--- src/rtl/shift_add_multiplier.sv ---
// shift_add_multiplier: sequential shift-and-add rebuild of quotient*divisor+remainder with a valid/ready handshake
module shift_add_multiplier #(
  parameter int Nx = 5
) (
  input  logic              clk,
  input  logic              rst,
  input  logic              in_valid,
  output logic              in_ready,
  input  logic [Nx-1:0]     quotient,
  input  logic [Nx-2:0]     divisor,
  input  logic [2*Nx-2:0]   remainder,
  output logic              out_valid,
  input  logic              out_ready,
  output logic [2*Nx-1:0]   product
);
  localparam int CW = $clog2(Nx + 1);
  localparam logic [CW-1:0] LAST = CW'(Nx - 1);
  localparam logic [1:0] IDLE = 2'd0;
  localparam logic [1:0] CALC = 2'd1;
  localparam logic [1:0] DONE = 2'd2;
  logic [1:0]      state;
  logic [2*Nx-1:0] acc, mcand, acc_next;
  logic [Nx-1:0]   mplier;
  logic [CW-1:0]   count;
  always_comb acc_next = acc + (mplier[0] ? mcand : '0);
  assign in_ready  = state == IDLE;
  assign out_valid = state == DONE;
  always_ff @(posedge clk or posedge rst) begin
    if (rst) begin
      state   <= IDLE;
      acc     <= '0;
      mcand   <= '0;
      mplier  <= '0;
      count   <= '0;
      product <= '0;
    end else begin
      case (state)
        IDLE: if (in_valid) begin
          acc    <= {1'b0, remainder};
          mcand  <= {{(Nx+1){1'b0}}, divisor};
          mplier <= quotient;
          count  <= '0;
          state  <= CALC;
        end
        CALC: begin
          acc    <= acc_next;
          mcand  <= mcand << 1;
          mplier <= mplier >> 1;
          count  <= count + 1'b1;
          if (count == LAST) begin
            product <= acc_next;
            state   <= DONE;
          end
        end
        DONE: if (out_ready) state <= IDLE;
        default: state <= IDLE;
      endcase
    end
  end
endmodule

--- config.mk ---
export PLATFORM = ihp-sg13g2
export DESIGN_NAME = shift_add_multiplier
export DESIGN_NICKNAME = d
export VERILOG_FILES = /design/src/rtl/shift_add_multiplier.sv
export SDC_FILE = /design/constraint.sdc
export NUM_CORES = 1
export LEC_CHECK = 0
export BUFFER_PORTS_ARGS = -buffer_cell sg13g2_buf_2
export CAP_MARGIN = 5
export CELL_PAD_IN_SITES_DETAIL_PLACEMENT = 0
export CELL_PAD_IN_SITES_GLOBAL_PLACEMENT = 1
export CORE_MARGIN = 22
export CORE_UTILIZATION = 24
export CTS_CLUSTER_SIZE = 5
export DETAILED_ROUTE_END_ITERATION = 16
export PLACE_DENSITY = 0.49
export SLEW_MARGIN = 20
export SYNTH_ARGS = -nofsm -noshare
export SYNTH_HDL_FRONTEND = slang
export SYNTH_SLANG_ARGS = --single-unit
export TNS_END_PERCENT = 20
--- constraint.sdc ---
create_clock -name clk -period 2 [get_ports clk]
set_input_delay 0.1 -clock clk [delete_from_list [all_inputs] [get_ports clk]]
set_output_delay 0.1 -clock clk [all_outputs]
set_load 0.005 [all_outputs]
==> results of run 1 <==
power by group:
part / switching (uW) / internal, uW
sequential: 244 / 1600
clock: 183 / 165
combinational: 702 / 567
cell families after synthesis:
group / Yosys count / synth area share
simple gates: 102 / 0.196
compound gates: 75 / 0.185
flops: 40 / 0.473
buf+inv: 35 / 0.0552
xor+xnor: 15 / 0.0525
mux: 9 / 0.0394
cell usage after synthesis:
master / instances
a221oi_1: 5
nand2b_1: 3
a21oi_1: 15
nand3_1: 6
nor2b_1: 4
dfrbpq_1: 40
o21ai_1: 30
a22oi_1: 18
nor3_1: 10
buf_4: 2
or2_1: 3
nand2_1: 41
mux2_1: 9
xor2_1: 3
inv_1: 23
and2_1: 9
xnor2_1: 12
nand4_1: 2
buf_1: 9
a21o_1: 7
buf_2: 1
nor2_1: 24
sequential cells by signal, summed over array words and instances, names as in the netlist:
name     count
mplier       5
count        3
acc         10
mcand       10
state        2
product     10
cell type report:
class,instances,area (um2),area share
clock buffers,9,131,0.0282
inverters,23,125,0.0271
multi-input cells,201,1960,0.423
flip-flops and latches,40,1960,0.424
repair buffers,54,452,0.0977
per-stage QoR:
stage / power (uW) / hold WS (ps) / area, um2 / util / worst slack, ps
after floorplan: 2750 / 225 / 4150 / - / 580
after global placement: 3150 / 272 / 4490 / 0.267 / 391
after detailed placement: 3160 / 275 / 4490 / 0.267 / 377
after CTS: 3510 / 45.8 / 4620 / 0.275 / 362
after global routing: 3740 / 47.9 / 4620 / 0.275 / 227
final: 3460 / 57.1 / 4620 / 0.275 / 368
metal layers:
metal   GRT usage  part of all wire  vias up
Metal3     0.0676              0.45       14
Metal1          -                 -     1076
Metal4          0            0.0070        0
Metal5          0                 0        -
Metal2      0.102              0.54      897
critical path, delay by kind of cell (launching register included):
family / cells / cell delay (ps)
simple gates: 2 / 200
xor+xnor: 1 / 200
compound gates: 6 / 860
flops: 1 / 260
how the worst max path moves through the flow:
| stage | from | endpoint | slack (ps) | cells past startpoint |
|---|---|---|---|---|
| after floorplan | acc[0]$_DFFE_PP0P_ | product[7]$_DFFE_PP0P_ | 580 | 9 |
| after global placement | acc[0]$_DFFE_PP0P_ | acc[8]$_DFFE_PP0P_ | 390 | 9 |
| after detailed placement | acc[0]$_DFFE_PP0P_ | acc[8]$_DFFE_PP0P_ | 380 | 9 |
| after CTS | acc[0]$_DFFE_PP0P_ | acc[8]$_DFFE_PP0P_ | 360 | 9 |
| after global routing | acc[0]$_DFFE_PP0P_ | product[7]$_DFFE_PP0P_ | 230 | 9 |
| final | acc[0]$_DFFE_PP0P_ | product[7]$_DFFE_PP0P_ | 370 | 9 |
==> metrics, run 1 <==
Sink Count=40; clock slew at reported path FFs=40 ps; worst reg2reg setup slack=~370 ps; #FFs+latches synth=40; ANT cells=0; R2R cell count=9; fin cells=~330; H-tree lvl count=3; crit path kind=flip-flop to flip-flop; critical-path cell list=nand3_1 > a21o_1 > a221oi_1 > o21ai_1 > a21o_1 > o21ai_1 > xnor2_1 > a21o_1 > nand3_1; commonest non-fill, non-tap cells in the layout=nand2_1 (41), dfrbpq_1 (40), buf_2 (33), o21ai_1 (30), nor2_1 (24); pwr dens=about 750 nW/um2; max-cap violation count=0; Global Route Usage Sum=0.0414; CP max FO=8; CTS Buffer Depth=2; Final Skew=5.30 ps; Well Taps=0; sequential area share after synthesis=0.473; Ys Warns=1; first-pass GRT wire length=13900 um; Distinct cells, synth=22; CP required=2110 ps; worst-margin pin slew=364 ps; CTS Hold Bufs=0; post-CTS sizing=0; TNS Setup=0 ps; starting density of the core=0.246; cts bufs inserted=9; root cell of the clock tree=buf_4; Crit. End Element=flip-flop; Die Footprint=30800 um2; max-fanout violation count=0; initial antenna violation count=0; Via Count=roughly 2000; pin count of the biggest net entering global routing=9; Post-Synthesis Cells=276; post-route ant nets=0; Setup crit start kind=flip-flop; Top cell by count, worst path=a21o_1; Leak=0.774 uW; Achievable Freq=613 MHz; Iter 0 DRT Violations=95; Detailed Place HPWL=slightly above 7000 um; worst reg2reg startpoint=acc[0]$_DFFE_PP0P_; worst-skew pair later-pin latency=230 ps; syn_area_per_cell=around 15 um2; Metal4 WL=63 um; Max VDD drop=around 13000 uV; die width=175 um; post-synthesis net count=298; DRC Markers=0; commonest non-fill, non-tap cell in the layout=nand2_1; clock period minus worst slack=1630 ps; Area growth syn-to-layout=11.6%; share of cells above drive strength 1=0.128; Pre-Repair DR Iteration Count=4; number of I/O pins=34; Metal3 WL post-DR=roughly 4000 um; Slowest Stage Delay on Critical Path=260 ps; post-synth top area cell=dfrbpq_1; max-slew violation count=0; row count=34; vias per std cell=between 6 and 7; WL Metal2=4920 um; Hold Path Class=primary input to flip-flop; critical path arrival=roughly 1800 ps; outcome=completed; CTS tree=built; Mapped Area=~4100 um2; IO buf count=33; R2R Path End=product[7]$_DFFE_PP0P_; Routed wire per std cell=approximately 28 um; # fillers=roughly 1200; hold wc startpoint=out_ready; total core area=between 15000 and 20000 um2; RSZ-0062 raised after global routing=no; Final #Nets=351; most area-consuming cells after synthesis=dfrbpq_1 (47%), nand2_1 (7.2%), o21ai_1 (6.6%), a22oi_1 (4.7%), nor2_1 (4.2%); grt ovf=0; Hold Violations, Final=0; routability-driven placement congestion ratio=around 0.49; setup violators final=0; crit share post-route=0.816; Synth top area share=0.473; wirelength, routed=9050 um; Chip Height=between 150 and 200 um; Hold Crit Depth=3; Min-Delay Endpoint=state[1]$_DFFE_PP0P_; Critical-path top delay cell=dfrbpq_1; placed cell count=around 320; Post CTS Setup Buffer Count=0; Slew headroom=0.855; vias in the first global route=approximately 2100
No activity file was read; power rests on OpenSTA's default activity.
==> inputs of run 2 (changes only) <==
clock period = 1.7 ns   (was 2 ns; I/O delays follow)
==> run 2 against run 1 <==
Against the previous run:
- setup slack lost 210 ps
- cell count grew 2.4%
- clock skew grew 1.2 ps
- combinational power grew 24%
- largest cell class is now multi-input gates
- highest routed layer is now Metal5
==> metrics, run 2 (synthesized netlist as in run 1, its figures left out) <==
share of cells above drive strength 1=0.143 (+0.0148); commonest non-fill, non-tap cells in the layout=nand2_1 (41), dfrbpq_1 (40), buf_2 (38), o21ai_1 (30); Post CTS Setup Buffer Count=0 (unchanged); clock slew at reported path FFs=50 ps (about the same); Setup crit start kind=flip-flop; Largest regs=acc x10, mcand x10, product x10; Global Route Usage Sum=0.0423 (+0.000867); row count=34 (unchanged); Top cell by count, worst path=a221oi_1; critical-path cell list=nand3_1 > a21o_1 > a221oi_1 > o21ai_1 > a221oi_1 > nor3_2 > mux2_1 > a221oi_1 > o21ai_1; initial antenna violation count=0 (unchanged); crit share post-route=0.907 (+0.0907); Chip Height=175 um (unchanged); Leak=0.768 uW (-0.84%); Slew headroom=0.882 (+0.0275); Area growth syn-to-layout=13.3%; starting density of the core=0.246 (unchanged); Crit path buffers/inverters=0 (unchanged); routability-driven placement congestion ratio=0.483 (-0.58%); Well Taps=0 (unchanged); post-route ant nets=0 (unchanged); commonest non-fill, non-tap cell in the layout=nand2_1; worst reg2reg setup slack=160 ps (-210 ps); max-slew violation count=0 (unchanged); first-pass GRT wire length=14500 um (+4.2%); wirelength, routed=9250 um (+2.2%); Sink Count=40 (unchanged); outcome=completed; DRC Markers=0 (unchanged); ANT cells=0 (unchanged); total core area=16800 um2 (unchanged); CP required=1810 ps (-300 ps); max-fanout violation count=0 (unchanged); Hold Path Class=primary input to flip-flop; top cell family by delay on the critical path=compound AO/OA/AOI/OAI gates; Achievable Freq=649 MHz (+5.9%); max-cap violation count=0 (unchanged); crit path kind=flip-flop to flip-flop; vias in the first global route=2215 (+5.4%); worst-margin pin slew=295 ps (-68.9 ps); Die Footprint=30800 um2 (unchanged); number of I/O pins=34 (unchanged); Final #Nets=359 (+2.3%); Slowest Stage Delay on Critical Path=210 ps (-50 ps); TNS Setup=0 ps (unchanged); Crit. End Element=flip-flop; clock period minus worst slack=1540 ps (-90.6 ps); Iter 0 DRT Violations=106 (+12%); RSZ-0062 raised after global routing=no; Max VDD drop=9620 uV (-28%); Via Count=2022 (+1.8%); CP max FO=3 (-5); Critical-path top delay cell=a221oi_1; pwr dens=877 nW/um2 (+17%); pin count of the biggest net entering global routing=9 (unchanged); H-tree lvl count=3 (unchanged); setup violators final=0 (unchanged); Hold Violations, Final=0 (unchanged); Final Skew=6.49 ps (+1.19 ps); cts bufs inserted=9 (unchanged); IO buf count=33 (unchanged); CTS Buffer Depth=2 (unchanged); die width=175 um (unchanged); Pre-Repair DR Iteration Count=4 (unchanged); CTS tree=built; Routed wire per std cell=27.6 um (-0.29%); Detailed Place HPWL=7120 um (+1.1%); root cell of the clock tree=buf_4; worst-skew pair later-pin latency=230 ps (about the same); final hold slack=48.6 ps (-8.46 ps); critical path arrival=1650 ps (-100 ps); vias per std cell=6.04 (-0.67%); grt ovf=0 (unchanged)
==> run 2: worst reg2reg max path, delay by kind of cell, from the launching register on <==
kind / cells / stage delay [ps]
and+or+nand+nor: 2 / 210
AOI/OAI and AO/OA: 6 / 840
muxes: 1 / 170
DFF: 1 / 200
==> run 2: metrics by stage <==
step | power (uW) | setup slack [ps] | util | cells | cell area [um2]
after floorplan | 3230 | 280 | - | 276 | 4150
after global placement | 3760 | 165 | 0.271 | 326 | 4560
after detailed placement | 3740 | 136 | 0.271 | 326 | 4560
after CTS | 4180 | 97.3 | 0.279 | 335 | 4690
after global routing | 4440 | 7.46 | 0.279 | 335 | 4700
final | 4120 | 159 | 0.279 | 335 | 4700
==> run 2: cell type report <==
| cell class | count | area, um2 |
|---|---|---|
| Fill cell | 1193 | 12100 |
| Clock buffer | 9 | 131 |
| Timing Repair Buffer | 62 | 519 |
| Multi-Input combinational cell | 201 | 1970 |
| Sequential cell | 40 | 1960 |
| Inverter | 23 | 125 |
==> run 2: metal layers <==
layer / wire, um / vias to the layer above / share of wire / global-route usage
Metal5: 18 / - / 0.0019 / 0
Metal4: 125 / 2 / 0.014 / 0
Metal3: 4100 / 24 / 0.44 / 0.0703
Metal2: 5010 / 899 / 0.54 / 0.102
Metal1: - / 1097 / - / -
==> run 2: worst paths after layout <==
path / startpoint / endpoint / cells after the start
worst max-delay path: acc[0]$_DFFE_PP0P_ / acc[8]$_DFFE_PP0P_ / 9
worst min-delay path: quotient[4] / mplier[4]$_DFFE_PP0P_ / 3
worst max register to register: acc[0]$_DFFE_PP0P_ / acc[8]$_DFFE_PP0P_ / 9
worst min register to register: product[1]$_DFFE_PP0P_ / product[1]$_DFFE_PP0P_ / 2
max in group asynchronous: rst / product[1]$_DFFE_PP0P_ / 4
min in group asynchronous: rst / count[0]$_DFFE_PP0P_ / 2
==> run 2: repair_timing <==
action | 4_1_cts | 5_1_grt
hold buffers | 0 | 0
resized for setup | 0 | 1
setup endpoints to repair | 0 | 1
==> run 2: power breakdown <==
| group | switching [uW] | internal [uW] |
|---|---|---|
| Clock | 220 | 194 |
| Combinational | 876 | 699 |
| Sequential | 255 | 1880 |
| Total | 1350 | 2770 |
==> inputs of run 3 (changes only) <==
BUFFER_PORTS_ARGS = -buffer_cell sg13g2_buf_4   (was -buffer_cell sg13g2_buf_2)
==> run 3 against run 2 <==
Against the previous run:
- sequential share of layout area is 1.6 points lower
- clock-buffer cell count stayed put
- sequential power hardly changed
- global-route usage is 0.087 points lower
- core utilization is 1.1 points higher
- cell count is 0.30% higher
- via count is 0.59% lower
==> metrics, run 3 (synthesized netlist as in run 1, its figures left out) <==
fin cells=336 (+0.30%); share of cells above drive strength 1=0.134 (-0.00936); Chip Height=175 um (unchanged); Hold Violations, Final=0 (unchanged); wirelength, routed=9120 um (-1.4%); cts bufs inserted=9 (unchanged); Via Count=2010 (-0.59%); grt ovf=0 (unchanged); Well Taps=0 (unchanged); pwr dens=858 nW/um2 (-2.2%); Die Footprint=30800 um2 (unchanged); clock slew at reported path FFs=50 ps (about the same); clock period minus worst slack=1520 ps (-18.9 ps); worst-skew pair later-pin latency=230 ps (about the same); vias in the first global route=2078 (-6.2%); commonest non-fill, non-tap cells in the layout=buf_4 (42), nand2_1 (41), dfrbpq_1 (40), o21ai_1 (30), buf_1 (28); Largest regs=acc x10, mcand x10, product x10; Global Route Usage Sum=0.0414 (-0.000867); outcome=completed; Final Skew=5.30 ps (-1.19 ps); total power=4190 uW (+1.6%); die width=175 um (unchanged); Detailed Place HPWL=7190 um (+0.99%); Max VDD drop=14400 uV (+50%); max-slew violation count=0 (unchanged); crit path kind=flip-flop to flip-flop; root cell of the clock tree=buf_4; Final Instance Area=4880 um2 (+3.9%); crit share post-route=0.896 (-0.0111); IO buf count=33 (unchanged); Setup crit start kind=flip-flop; number of I/O pins=34 (unchanged); placed cell count=327 (+0.31%); Internal Power=2830 uW (+2.1%); RSZ-0062 raised after global routing=no; Achievable Freq=657 MHz (+1.2%); ANT cells=0 (unchanged); CTS Hold Bufs=0 (unchanged); setup violators final=0 (unchanged); initial antenna violation count=0 (unchanged); switching pwr=1360 uW (+0.53%); DRC Markers=0 (unchanged); commonest non-fill, non-tap cell in the layout=buf_4; Pre-Repair DR Iteration Count=4 (unchanged); max-cap violation count=0 (unchanged); CTS Buffer Depth=2 (unchanged); CTS tree=built; pin count of the biggest net entering global routing=9 (unchanged); Sink Count=40 (unchanged); CP required=1810 ps (about the same); clock power share=0.099 (-0.002); starting density of the core=0.246 (unchanged); Area growth syn-to-layout=17.7%; Post CTS Setup Buffer Count=0 (unchanged); Hold Path Class=primary input to flip-flop; worst-margin pin slew=243 ps (-51.7 ps); Flop pwr share=0.506 (-0.012); Routed wire per std cell=27.2 um (-1.6%); routability-driven placement congestion ratio=0.488 (+1.0%); Final #Nets=360 (+0.28%); critical path arrival=1640 ps (about the same); row count=34 (unchanged); vias per std cell=5.98 (-0.89%); post-CTS sizing=0 (unchanged); combinational power share=0.395 (+0.013); post-route ant nets=0 (unchanged); CP max FO=4 (+1); Leak=0.763 uW (-0.56%); Iter 0 DRT Violations=68 (-36%); sw frac=0.324 (-0.00332); Slew headroom=0.903 (+0.0206); TNS Setup=0 ps (unchanged); max-fanout violation count=0 (unchanged); H-tree lvl count=3 (unchanged); total core area=16800 um2 (unchanged); first-pass GRT wire length=14000 um (-3.6%); Cell Area, Placed=4740 um2 (+4.0%); Crit. End Element=flip-flop
==> run 3: cell types whose count changed in the layout (fill, tap and decap cells not counted), sizes merged <==
cell | before | now
buf | 71 | 72
==> run 3: area by class of cell <==
cell class                 instances  area, um2
clock buffer                       9        131
fill                            1175      12000
timing repair buffer              63        700
inverter                          23        125
sequential                        40       1960
multi-input combinational        201       1970
==> run 3: power groups by stage <==
stage	logic [uW]	clock network, uW	registers [uW]
after floorplan	1130	0	2100
after global placement	1690	0	2140
after detailed placement	1670	0	2140
after CTS	1690	435	2120
after global routing	1870	467	2160
final	1650	413	2120
==> run 3: metal layers <==
metal	routed length, um	up-vias	track usage
Metal1	-	1094	-
Metal2	4950	900	0.101
Metal3	4100	14	0.0677
Metal4	74	2	0.000739
Metal5	1	-	0
==> run 3: final timing paths <==
check | start | endpoint | slack (ps) | cells past startpoint
worst max register to register | acc[0]$_DFFE_PP0P_ | product[7]$_DFFE_PP0P_ | 180 | 9
max in group asynchronous | rst | acc[5]$_DFFE_PP0P_ | 1030 | 4
worst max-delay path | acc[0]$_DFFE_PP0P_ | product[7]$_DFFE_PP0P_ | 180 | 9
min in group asynchronous | rst | state[1]$_DFFE_PP0P_ | 200 | 2
worst min register to register | product[1]$_DFFE_PP0P_ | product[1]$_DFFE_PP0P_ | 290 | 2
worst min-delay path | quotient[4] | mplier[4]$_DFFE_PP0P_ | 40 | 3
==> run 3: critical path, cell delays in order (launching register included) <==
cell and delay, ps:
dfrbpq_1 200, nand3_1 110, a21o_1 160, a221oi_1 140, o21ai_1 130, a21o_1 170, o21ai_1 120, xnor2_1 170
a21o_1 150, nand3_1 60
==> run 3: through the flow <==
stage,utilization,setup WS (ps),hold slack [ps]
6_report,0.290,177,42.8
5_1_grt,0.290,1.70,33.7
4_1_cts,0.289,115,32.7
3_5_place_dp,0.282,142,277
3_3_place_gp,0.282,135,272
2_1_floorplan,-,280,210
